<file path="src/rtl/uart_pkg.sv">
// Shared UART definitions.
//   rx_state_t : one-hot receiver state encoding.
//   baud_count : clock cycles per bit period. uart_tx uses it too, so both
//                ends of a link derive the bit period the same way.
package uart_pkg;

  typedef enum logic [4:0] {
    RX_IDLE      = 5'b00001,
    RX_START     = 5'b00010,
    RX_DATA      = 5'b00100,
    RX_STOP      = 5'b01000,
    RX_WAIT_IDLE = 5'b10000
  } rx_state_t;

  function automatic int unsigned baud_count(input int unsigned clk_freq,
                                             input int unsigned baud_rate);
    return clk_freq / baud_rate;
  endfunction

endpackage

</file>
<file path="src/rtl/sync_2ff.sv">
// Two-flop synchroniser for a single asynchronous input bit.
//   clk_i     : destination clock
//   rst_n_i   : asynchronous active-low reset; both flops load RESET_VAL
//   d         : asynchronous input
//   q         : synchronised output, two cycles behind d
module sync_2ff #(
  parameter logic RESET_VAL = 1'b1
) (
  input  logic clk_i,
  input  logic rst_n_i,
  input  logic d,
  output logic q
);

  logic meta;

  // NOTE: sequential state uses non-blocking assignments, so meta and q both
  // update from their pre-edge values and form two real pipeline stages.
  always_ff @(posedge clk_i or negedge rst_n_i) begin
    if (!rst_n_i) begin
      meta <= RESET_VAL;
      q    <= RESET_VAL;
    end else begin
      meta <= d;
      q    <= meta;
    end
  end

endmodule

</file>
<file path="src/rtl/uart_rx.sv">
// UART receiver: LSB-first frames of DW data bits and one stop bit.
//   clk_i, rst_n_i : clock, asynchronous active-low reset
//   rx             : serial input (asynchronous, idles high)
//   rx_data        : last received word, held while rx_valid is high
//   rx_valid       : rx_data holds an unconsumed word
//   rx_ready       : consumer takes rx_data when rx_valid && rx_ready
//   rx_busy        : a frame is in progress (state is not IDLE)
//   frame_err      : one-cycle pulse, stop bit sampled low
//   overrun        : one-cycle pulse, an unconsumed word was overwritten
module uart_rx
  import uart_pkg::*;
#(
  parameter int unsigned CLK_FREQ  = 100_000_000,
  parameter int unsigned BAUD_RATE = 115200,
  parameter int unsigned DW        = 8
) (
  input  logic          clk_i,
  input  logic          rst_n_i,
  input  logic          rx,
  output logic [DW-1:0] rx_data,
  output logic          rx_valid,
  input  logic          rx_ready,
  output logic          rx_busy,
  output logic          frame_err,
  output logic          overrun
);

  localparam int unsigned BAUD_COUNT = baud_count(CLK_FREQ, BAUD_RATE);
  localparam int unsigned HALF       = BAUD_COUNT / 2;
  localparam int unsigned CW         = (BAUD_COUNT > 1) ? $clog2(BAUD_COUNT) : 1;
  localparam int unsigned BW         = (DW > 1) ? $clog2(DW) : 1;

  localparam logic [CW-1:0] HALF_LAST = CW'(HALF - 1);
  localparam logic [CW-1:0] BAUD_LAST = CW'(BAUD_COUNT - 1);
  localparam logic [BW-1:0] BIT_LAST  = BW'(DW - 1);

  logic          rx_s;
  rx_state_t     state, state_n;
  logic [CW-1:0] cnt;
  logic [BW-1:0] bit_cnt;
  logic [DW-1:0] shreg;

  // Control strobes from the FSM to the datapath.
  logic cnt_clr;
  logic bit_clr;
  logic shift_en;
  logic load;
  logic ferr_set;

  sync_2ff #(
    .RESET_VAL(1'b1)
  ) u_sync (
    .clk_i  (clk_i),
    .rst_n_i(rst_n_i),
    .d      (rx),
    .q      (rx_s)
  );

  always_ff @(posedge clk_i or negedge rst_n_i) begin
    if (!rst_n_i) state <= RX_IDLE;
    else          state <= state_n;
  end

  // NOTE: every output of this block gets a default before the case, so no
  // path leaves a signal unassigned and no latch is inferred.
  always_comb begin
    state_n  = state;
    cnt_clr  = 1'b0;
    bit_clr  = 1'b0;
    shift_en = 1'b0;
    load     = 1'b0;
    ferr_set = 1'b0;
    case (state)
      RX_IDLE: begin
        if (!rx_s) begin
          cnt_clr = 1'b1;
          state_n = RX_START;
        end
      end
      RX_START: begin
        // Mid-start-bit check; a line already back high was only a glitch.
        if (cnt == HALF_LAST) begin
          if (!rx_s) begin
            cnt_clr = 1'b1;
            bit_clr = 1'b1;
            state_n = RX_DATA;
          end else begin
            state_n = RX_IDLE;
          end
        end
      end
      RX_DATA: begin
        if (cnt == BAUD_LAST) begin
          cnt_clr  = 1'b1;
          shift_en = 1'b1;
          if (bit_cnt == BIT_LAST) state_n = RX_STOP;
        end
      end
      RX_STOP: begin
        // Returning to IDLE at mid-stop-bit leaves half a bit of slack for a
        // back-to-back start edge from a slightly fast transmitter.
        if (cnt == BAUD_LAST) begin
          cnt_clr = 1'b1;
          if (rx_s) begin
            load    = 1'b1;
            state_n = RX_IDLE;
          end else begin
            ferr_set = 1'b1;
            state_n  = RX_WAIT_IDLE;
          end
        end
      end
      RX_WAIT_IDLE: begin
        // A held-low line (break) must not look like a stream of start bits.
        if (rx_s) state_n = RX_IDLE;
      end
      default: state_n = RX_IDLE;
    endcase
  end

  // Baud counter free-runs between clears; only the compares above matter.
  always_ff @(posedge clk_i or negedge rst_n_i) begin
    if (!rst_n_i)     cnt <= '0;
    else if (cnt_clr) cnt <= '0;
    else              cnt <= cnt + 1'b1;
  end

  always_ff @(posedge clk_i or negedge rst_n_i) begin
    if (!rst_n_i)      bit_cnt <= '0;
    else if (bit_clr)  bit_cnt <= '0;
    else if (shift_en) bit_cnt <= bit_cnt + 1'b1;
  end

  // NOTE: the shift register is reset along with everything else so a frame
  // cut short by reset leaves nothing behind; it is a register, not a RAM.
  always_ff @(posedge clk_i or negedge rst_n_i) begin
    if (!rst_n_i)      shreg <= '0;
    else if (shift_en) shreg <= (shreg >> 1) | (DW'(rx_s) << (DW - 1));
  end

  // Handshake and flags. A word landing on an unconsumed one overwrites it
  // and pulses overrun; landing in the accept cycle is a clean hand-over.
  always_ff @(posedge clk_i or negedge rst_n_i) begin
    if (!rst_n_i) begin
      rx_data   <= '0;
      rx_valid  <= 1'b0;
      frame_err <= 1'b0;
      overrun   <= 1'b0;
    end else begin
      frame_err <= ferr_set;
      overrun   <= 1'b0;
      if (load) begin
        rx_data  <= shreg;
        rx_valid <= 1'b1;
        overrun  <= rx_valid && !rx_ready;
      end else if (rx_valid && rx_ready) begin
        rx_valid <= 1'b0;
      end
    end
  end

  assign rx_busy = (state != RX_IDLE);

endmodule
</file>
<file path="config.mk">
export PLATFORM = asap7
export DESIGN_NAME = uart_rx
export DESIGN_NICKNAME = d
export VERILOG_FILES = /design/src/rtl/uart_pkg.sv /design/src/rtl/sync_2ff.sv /design/src/rtl/uart_rx.sv
export SDC_FILE = /design/constraint.sdc
export NUM_CORES = 1
export LEC_CHECK = 0
export BUFFER_PORTS_ARGS = -buffer_cell BUFx3_ASAP7_75t_R
export CAP_MARGIN = 20
export CORE_MARGIN = 2
export CORE_UTILIZATION = 50
export CORNER = TC
export CTS_CLUSTER_SIZE = 25
export DETAILED_ROUTE_END_ITERATION = 10
export PLACE_DENSITY = 0.7
export SLEW_MARGIN = 20
export SYNTH_ARGS = -nofsm -noshare
export SYNTH_HDL_FRONTEND = slang
export SYNTH_SLANG_ARGS = --single-unit
</file>
<file path="constraint.sdc">
# times in ps, capacitances in fF
create_clock -name clk_i -period 920 [get_ports clk_i]
set_clock_uncertainty 15 [all_clocks]
set_input_delay 138 -clock clk_i [delete_from_list [all_inputs] [get_ports clk_i]]
set_output_delay 138 -clock clk_i [all_outputs]
set_load 3 [all_outputs]
</file>
Word-level counts from Yosys, hierarchy flattened
Index checks and enable logic that the tools add are counted.

word-level totals
  register bits after elaboration = 39
  latch bits = 0
  bits in writable memories = 0
  bits in read-only memories = 0
  input port bits = 4
  output and inout port bits = 12
  logic and storage cells = 61
  memories = 0

operators by class
  add/sub/neg operators = 2
  multiply operators = 0
  divide/modulo/power cells = 0
  $lt $le $gt $ge = 0
  equality and inequality tests = 15
  shifts and indexed selects = 0
  multiplexer cells = 26
  bitwise logic cells = 1
  reduce and logical (&&, ||, !) cells = 7

operators with widths
  operator                 count
  $mux W5                  7
  $pmux W5 S5              1
  $mux W1                  13
  $add A10 B1 Y10 const B  1
  $eq A10 B10 Y1 const B   1
  $eq A10 B9 Y1 const B    1
  $mux W10                 1
  $ne A2 B2 Y1 const B     5
  $mux W3                  3
  $or A7 B8 Y8             1
  $reduce_and A6 Y1        1
  $eq A5 B1 Y1 const B     1
  $eq A5 B2 Y1 const B     1
  $eq A5 B3 Y1 const B     1
  $eq A5 B4 Y1 const B     1
  $eq A5 B5 Y1 const B     1
  $ne A5 B1 Y1 const B     1
  $reduce_bool A2 Y1       2
  $add A3 B1 Y3 const B    1
  $eq A3 B3 Y1 const B     1
  $pmux W1 S3              1
  $logic_and A1 B1 Y1      2
  $ne A2 B1 Y1 const B     1
  $reduce_or A2 Y1         1
  $logic_not A1 Y1         1

Longest topological paths before layout
Gate-level depths: netlist of the first run.

  word-level depth = 5
  depth in mapped cells = 9

Hierarchy
Synthesis of the first run repeated with hierarchy kept, for this count alone.

unflattened totals
  cell total of the unflattened synthesis = 183
  area total of the unflattened synthesis = 27.979 µm²

modules (own cells, without submodules)
  module    instances  cells an instance  area each (µm²)
  uart_rx   1          178                27.031
  sync_2ff  1          5                  0.948

Worst setup path before layout of the first run
No wires, ideal clock.

  kind = reg2out
  start = reg state[0]
  end = out rx_busy
  arrival = 159.6 ps
  required time = 767.0 ps
  slack = 607.4 ps
  stages on the path, launching flop included = 4
  path buffers = 0
  path through = DFFASRHQNx1 > INVx1 > AND5x1 > INVx1

on the way
  cells in the longest elaborated chain, start to end = 1

ends and longest elaborated chain
  what                      RTL line        RTL
  start: declaration        uart_rx.sv:38   rx_state_t state, state_n;
  start signal: assignment  uart_rx.sv:61   else state <= state_n;
  $ne A5 B1 Y1              uart_rx.sv:162  assign rx_busy = (state != RX_IDLE);
  end: declaration          uart_rx.sv:23   output logic rx_busy,

Every way passes these cells.

Final worst setup path of the first run
Ends and elaborated chain as after synthesis.

==> results.tsv, run 1 <==
metric	value	unit
status	complete, no violations	
first-pass GRT wire length	731	µm
post-synthesis sequential area ratio	0.537	
share of post-route cells with drive strength above 1	0.219	
Final ANT Viol Nets	0	
Critical path origin	state[0]	
worst IR drop on VDD	0.733	mV
WP data required	767	ps
Chip Height	11.4	µm
Top-Level Pins	16	
drt wl/cell	1.49	µm
synthesized flop and latch total	39	
Worst-path clk slew	36	ps
critical path fanouts, max	7	
reg2reg start	state[2]	
Initial Util	0.534	
worst hold-check path type	flop to flop	
final setup TNS	0	ps
crit path DAT	248	ps
delay-heaviest family, CP	flip-flops	
Syn Inst Count	179	
Max-slew headroom	0.586	
CP most frequent cell	INVx1	
gpl congestion	0.532	
Crit Reg-Reg Endpoint	bit_cnt[2]	
Placed Area	31.4	µm²
core area	51.6	µm²
fin crit period	401	ps
CP Capture Type	output port	
worst hold start	u_sync.meta	
fin nets	236	
slew of the pin with the lowest slew margin	133	ps
Root Driver	BUFx2	
RSZ-0062 raised after global routing	false	
crit path cell chain	INVx1, AND5x1, INVx1, BUFx3	
Max Freq	2.49	GHz
worst r2r path cells	6	
Iter 0 DRT Violations	62	
die width	11.4	µm
crit path kind	flop to output port	
Ys Warns	1	
max-cap violations	0	
full die area	130	µm²
worst stage delay on the critical path	84	ps
Post-CTS Setup Bufs	0	
worst path bufs/invs	3	
pin count of the biggest net entering global routing	40	
Post-Syn Area	27.6	µm²
post-route total power	106	µW
Post-CTS Resized	0	
Num CTS Buffers	5	
DRT Wirelength	424	µm
Critical Path Slowest Stage Cell	DFFASRHQNx1	
Hold Path End	u_sync.q	
Cell Count, Final, Fillers Out	285	
reg2reg setup slack	556	ps
GR Overflow Total	0	
dpl hpwl	325	µm
design area	32.2	µm²
TritonCTS clock tree	built	
I/O Buffers	15	
number of global-route vias before repair	1577	
Vias	1692	
crit start category	flop	
most frequent cells in the layout	DFFASRHQNx1, TIEHIx1, INVx1	
leak pwr	0.0225	µW
post-synth cell types	26	
clock buffer depth	2	
worst skew pair latency	55	ps
CTS Sinks	39	
hold-fix buffer count after cts	0	
Rows	26	
crit share post-route	0.436	
max-slew violation count	0	
H-tree depth	2	
drt via density	5.94	
Synth-to-Final Area Change	16.8	%
GRT Resource Usage Total	0.0417	
Remaining DRCs	0	
Avg Cell Area, Syn	0.154	µm²
drt pass-1 iters	3	
diode count	0	
Final Hold Fails	0	
Placed Cells	277	
pwr dens	3290	nW/µm²
hold-critical path depth	1	
setup violators final	0	
-- registers in the layout (all words and copies together) (netlist names) --
name,flops
bit_cnt,3
rx_valid,1
u_sync.q,1
u_sync.meta,1
state,5
frame_err,1
rx_data,8
cnt,10
overrun,1
shreg,8
-- worst reg2reg max path, delay by kind of cell, from the launching register on --
family	cells	stage delay (ps)
simple gates	4	193
flops	1	88
xor+xnor	1	39
buf+inv	1	16
-- how the worst max path moves through the flow --
stage                 end  slack (ps)  depth (start not counted)
4_1_cts           rx_busy         518                          4
2_1_floorplan     rx_busy         607                          3
3_3_place_gp   bit_cnt[2]         572                          6
3_5_place_dp   bit_cnt[2]         563                          6
6_report          rx_busy         519                          4
5_1_grt           rx_busy         505                          4
-- cells in the mapped netlist --
master / count / share of area
NAND3x1: 3 / 0.017
AOI22x1: 1 / 0.0053
AND2x4: 1 / 0.0053
BUFx6f: 1 / 0.0053
OAI21x1: 4 / 0.017
XNOR2x1: 1 / 0.0063
XOR2x2: 4 / 0.023
DFFASRHQNx1: 39 / 0.54
OAI22x1: 1 / 0.0053
AND2x2: 8 / 0.025
OR3x1: 7 / 0.022
OR4x1: 2 / 0.0074
BUFx2: 5 / 0.013
AO21x1: 3 / 0.0095
AO221x1: 1 / 0.0053
OR2x2: 3 / 0.0095
BUFx3: 1 / 0.0032
NAND2x1: 16 / 0.051
AOI21x1: 8 / 0.034
OA21x2: 12 / 0.044
AND5x1: 6 / 0.025
NOR2x1: 6 / 0.019
AND3x1: 20 / 0.063
INVx1: 23 / 0.037
TIEHIx1: 1 / 0.0016
AND4x1: 2 / 0.0074
-- logic make-up (layout without fill, tap and decap cells) --
logic type | Yosys count | after routing | synth area share
compound gates | 30 | 30 | 0.121
xor+xnor | 5 | 5 | 0.0296
buf+inv | 30 | 46 | 0.0582
flops | 39 | 39 | 0.537
other cells | 1 | 39 | 0.00159
simple gates | 74 | 74 | 0.253
-- area by class of cell --
type                            count  area, µm²
Clock buffer                        6      0.569
Fill cell                         260       19.4
Inverter                           23       1.01
Tie cell                           39       1.71
Sequential cell                    39       14.8
Timing Repair Buffer               15       1.31
Clock inverter                      2      0.175
Multi-Input combinational cell    109       11.1
Tap cell                           52       1.52
-- per-stage QoR --
stage	setup WS [ps]	hold slack [ps]	util
global placement	572	32.1	0.610
CTS	518	30.9	0.624
floorplan	607	31.6	-
global route	505	34.5	0.624
detailed placement	563	33.1	0.610
finish	519	30.9	0.624
-- power by group --
| group | switching (µW) | leakage, µW | internal (µW) | total (µW) |
|---|---|---|---|---|
| clock network | 17.2 | 0.000853 | 11.2 | 28.4 |
| registers | 8.28 | 0.00573 | 38.0 | 46.3 |
| logic | 16.1 | 0.0160 | 15.1 | 31.2 |
| total | 41.6 | 0.0225 | 64.3 | 106 |
-- per-layer routing --
metal  wire length (µm)  global-route usage  up-vias
M4                   29              0.0152       11
M5                   12              0.0138        0
M2                  165              0.0902      947
M1                    -                   -      661
M7                    0                   0        -
M3                  216              0.0835       73
M6                    0                   0        0
(Power assumes the default switching activity.)
==> run 2, diff against run 1 <==
Settings changed: PLACE_DENSITY 0.7 to 0.73.
Clock period 920 ps to 345 ps, I/O delays scaled along.
==> results.tsv, run 2 (synthesized netlist as in run 1, its figures left out) <==
metric	value	unit	change
Top-Level Pins	16		unchanged
pin count of the biggest net entering global routing	40		unchanged
GRT Resource Usage Total	0.0416		-0.0000893
core area	51.6	µm²	unchanged
Max Freq	3.08	GHz	
Synth-to-Final Area Change	20.1	%	
Final Hold Fails	0		unchanged
WP data required	368	ps	-399 ps
H-tree depth	2		unchanged
worst setup slack after layout	20.2	ps	-499 ps
pwr dens	8670	nW/µm²	+160%
final setup TNS	0	ps	unchanged
Post-CTS Setup Bufs	0		unchanged
number of global-route vias before repair	1640		+4.0%
setup violators final	0		unchanged
fin nets	247		+4.7%
drt pass-1 iters	2		-1
number of flip-flops in the largest register	10		unchanged
diode count	0		unchanged
Rows	26		unchanged
Post-CTS Resized	0		unchanged
gpl congestion	0.522		-1.9%
Placed Area	32.0	µm²	+1.7%
Initial Util	0.534		unchanged
Remaining DRCs	0		unchanged
leak pwr	0.0239	µW	+6.0%
I/O Buffers	15		unchanged
share of post-route cells with drive strength above 1	0.254		+0.0352
fill count	285		+9.6%
drt wl/cell	1.40	µm	-5.8%
dpl ws	26.5	ps	-537 ps
max-cap violations	0		unchanged
die width	11.4	µm	unchanged
Root Driver	BUFx2		
reg2reg start	cnt[0]		
crit share post-route	0.942		
GR Overflow Total	0		unchanged
critical path fanouts, max	7		unchanged
crit path kind	flop to flop		
worst path bufs/invs	0		-3
crit start category	flop		
Critical path origin	cnt[0]		
Biggest register	cnt		
Chip Height	11.4	µm	unchanged
worst skew pair latency	55	ps	about the same
delay-heaviest family, CP	simple AND/OR/NAND/NOR gates		
crit path cell chain	OR4x1, OR3x1, OR3x1, OR2x2, XNOR2x1, AND2x4		
max-slew violation count	0		unchanged
post-route total power	287	µW	+170%
clock buffer depth	2		unchanged
Num CTS Buffers	5		unchanged
Final ANT Viol Nets	0		unchanged
RSZ-0062 raised after global routing	false		
most frequent cells in the layout	DFFASRHQNx1, TIEHIx1, INVx1		
full die area	130	µm²	unchanged
drt via density	5.89		-0.87%
Iter 0 DRT Violations	97		+56%
worst IR drop on VDD	2.12	mV	+190%
Critical Path Slowest Stage Cell	DFFASRHQNx1		
worst stage delay on the critical path	92	ps	+7 ps
CP Capture Type	flop		
fin crit period	325	ps	
Vias	1742		+3.0%
worst hold-check path type	primary input to asynchronous set/reset pin		
dpl hpwl	306	µm	-6.0%
TritonCTS clock tree	built		
Max-slew headroom	0.605		+0.0192
status	complete, no violations		
DRT Wirelength	415	µm	-2.1%
crit path DAT	348	ps	+100 ps
CP most frequent cell	OR3x1		
Worst-path clk slew	40	ps	+4 ps
design area	33.1	µm²	+2.8%
first-pass GRT wire length	737	µm	+0.82%
CTS Sinks	39		unchanged
largest registers	cnt (10), rx_data (8), shreg (8)		
slew of the pin with the lowest slew margin	126	ps	-6.14 ps
run 2: cell count changes in the layout (fill, tap and decap cells not counted):
cell | before | now
BUFx3 | 15 | 21
BUFx2 | 5 | 10
run 2: path summary, 6_finish.rpt:
path	endpoint	slack, ps	cells past startpoint
max in group asynchronous	state[0]	241	2
worst max register to register	cnt[9]	20	6
min in group clk_i	overrun	8	4
worst max-delay path	cnt[9]	20	6
worst min-delay path	overrun	2	2
worst min register to register	u_sync.q	30	1
run 2: power by group:
group | leakage (µW) | internal (µW) | switching, µW | total (µW)
clock network | 0.000853 | 30.0 | 46.0 | 76.0
logic | 0.0173 | 43.6 | 46.7 | 90.3
registers | 0.00573 | 101 | 19.2 | 121
total | 0.0239 | 175 | 112 | 287
run 2: layout make-up:
type | count | area, µm² | share of cell area
well taps | 52 | 1.52 | 0.0458
tie cells | 39 | 1.71 | 0.0516
clock inverters | 2 | 0.175 | 0.00529
multi-input cells | 109 | 11.1 | 0.336
clock buffers | 6 | 0.569 | 0.0172
repair buffers | 26 | 2.20 | 0.0665
inverters | 23 | 1.01 | 0.0304
flip-flops and latches | 39 | 14.8 | 0.447
run 2: layer usage:
| metal | wire (µm) | GRT usage | vias up |
|---|---|---|---|
| M5 | 13 | 0.0147 | 0 |
| M2 | 164 | 0.0939 | 966 |
| M1 | - | - | 682 |
| M6 | 0 | 0 | 0 |
| M7 | 0 | 0 | - |
| M3 | 204 | 0.0803 | 81 |
| M4 | 33 | 0.0140 | 13 |
run 2: repair_timing:
action | in CTS | in global routing
hold buffers | 5 | 0
endpoints found under the setup margin | 0 | 0
endpoints found under the hold margin | 39 | 0
run 2: stage by stage:
stage	hold WS, ps	util	instances
after floorplan	10.1	-	217
after global placement	31.6	0.620	283
after detailed placement	32.4	0.620	283
after CTS	6.67	0.642	296
after global routing	3.86	0.642	296
final	2.36	0.642	296
==> run 3, diff against run 2 <==
Settings changed: PLACE_DENSITY 0.73 to 0.79.
==> results.tsv, run 3 (synthesized netlist as in run 1, its figures left out) <==
metric	value	unit	change
hold slack final	5.24	ps	+2.88 ps
leak pwr	0.0237	µW	-0.73%
most frequent cells in the layout	DFFASRHQNx1, TIEHIx1, INVx1		
Initial Util	0.534		unchanged
GR Overflow Total	0		unchanged
full die area	130	µm²	unchanged
pwr dens	8790	nW/µm²	+1.4%
dpl hpwl	311	µm	+1.8%
instance count on the critical path	6		unchanged
setup violators final	0		unchanged
status	complete, no violations		
Vias	1740		-0.11%
reg2reg start	cnt[0]		
Post-CTS Resized	0		unchanged
Post-CTS Setup Bufs	0		unchanged
drt via density	5.92		+0.56%
first-pass GRT wire length	693	µm	-6.0%
worst skew pair latency	53	ps	-2 ps
M4 wire length	34	µm	+3.0%
crit start category	flop		
Rows	26		unchanged
Num CTS Buffers	5		unchanged
Chip Height	11.4	µm	unchanged
routed wl M3	205	µm	+0.49%
number of flip-flops in the largest register	10		unchanged
Worst-path clk slew	35	ps	-5 ps
TritonCTS clock tree	built		
Remaining DRCs	0		unchanged
crit path DAT	353	ps	+4 ps
worst stage delay on the critical path	91	ps	about the same
GR Util M3	0.0723		-0.00798
worst IR drop on VDD	2.52	mV	+19%
M2 Usage GRT	0.0918		-0.00206
drt pass-1 iters	2		unchanged
gr busiest metal	M2		
I/O Buffers	15		unchanged
critical path fanouts, max	7		unchanged
Crit Reg-Reg Endpoint	cnt[9]		
Placed Area	31.9	µm²	-0.27%
Top-Level Pins	16		unchanged
WP data required	368	ps	about the same
drt wl/cell	1.43	µm	+1.7%
H-tree depth	2		unchanged
GRT Resource Usage Total	0.0392		-0.00237
final setup TNS	0	ps	unchanged
delay-heaviest family, CP	simple AND/OR/NAND/NOR gates		
CTS Sinks	39		unchanged
crit path cell chain	OR4x1, OR3x1, OR3x1, OR2x2, XNOR2x1, AND2x4		
worst hold-check path type	primary input to asynchronous set/reset pin		
pin count of the biggest net entering global routing	40		unchanged
fin nets	246		-0.40%
RSZ-0062 raised after global routing	false		
gpl congestion	0.511		-2.0%
M2 wire length	168	µm	+2.4%
max-slew violation count	0		unchanged
share of post-route cells with drive strength above 1	0.248		-0.00616
DRT Wirelength	419	µm	+0.96%
worst path bufs/invs	0		unchanged
Root Driver	BUFx2		
Max-slew headroom	0.619		+0.0143
Critical Path Slowest Stage Cell	DFFASRHQNx1		
fin crit period	329	ps	+4.61 ps
CP most frequent cell	OR3x1		
largest registers	cnt (10), rx_data (8), shreg (8)		
worst r2r path cells	6		unchanged
Final Hold Fails	0		unchanged
core area	51.6	µm²	unchanged
crit share post-route	0.955		+0.0134
Iter 0 DRT Violations	57		-41%
crit path kind	flop to flop		
CP Capture Type	flop		
Final ANT Viol Nets	0		unchanged
design area	33.0	µm²	-0.26%
die width	11.4	µm	unchanged
Max Freq	3.04	GHz	-1.4%
Synth-to-Final Area Change	19.7	%	
M4 GRT Util	0.0137		-0.000299
slew of the pin with the lowest slew margin	122	ps	-4.57 ps
clock buffer depth	2		unchanged
Biggest register	cnt		
max-cap violations	0		unchanged
number of global-route vias before repair	1546		-5.7%
reg2reg setup slack	16	ps	-5 ps
diode count	0		unchanged
## run 3: layout make-up
cell class                      count  area [µm²]
Inverter                           23        1.01
Multi-Input combinational cell    109        11.1
Timing Repair Buffer               25        2.11
Tap cell                           52        1.52
Sequential cell                    39        14.8
Clock buffer                        7       0.744
Fill cell                         281        18.6
Tie cell                           39        1.71
## run 3: per-layer routing
metal  vias to the layer above  share of wire
M5                           0          0.026
M2                         966           0.40
M3                          84           0.49
M1                         679              -
M4                          11          0.081
M7                           -              0
M6                           0              0
## run 3: where the power goes
part           switching [µW]  internal [µW]
Combinational            47.7           44.3
Clock                    41.8           36.6
Sequential               18.3            101
Total                     108            182
## run 3: worst max-delay path by stage
| stage | startpoint | to |
|---|---|---|
| 3_5_place_dp | cnt[0] | cnt[9] |
| 6_report | cnt[0] | cnt[9] |
| 5_1_grt | cnt[0] | cnt[9] |
| 2_1_floorplan | cnt[6] | rx_data[0] |
| 3_3_place_gp | cnt[0] | cnt[9] |
| 4_1_cts | cnt[0] | cnt[9] |
## run 3: repair_timing
action / CTS / global route
hold endpoints to repair: 39 / 1
hold buffers: 4 / 1
setup endpoints to repair: 0 / 0
## run 3: stage by stage
stage          power (µW)  utilization  setup slack [ps]  instances
2_1_floorplan         199            -              42.3        217
3_3_place_gp          213        0.618              25.3        282
3_5_place_dp          214        0.618              23.1        282
4_1_cts               291        0.639              15.2        293
5_1_grt               301        0.640              7.98        294
6_report              290        0.640              15.6        294
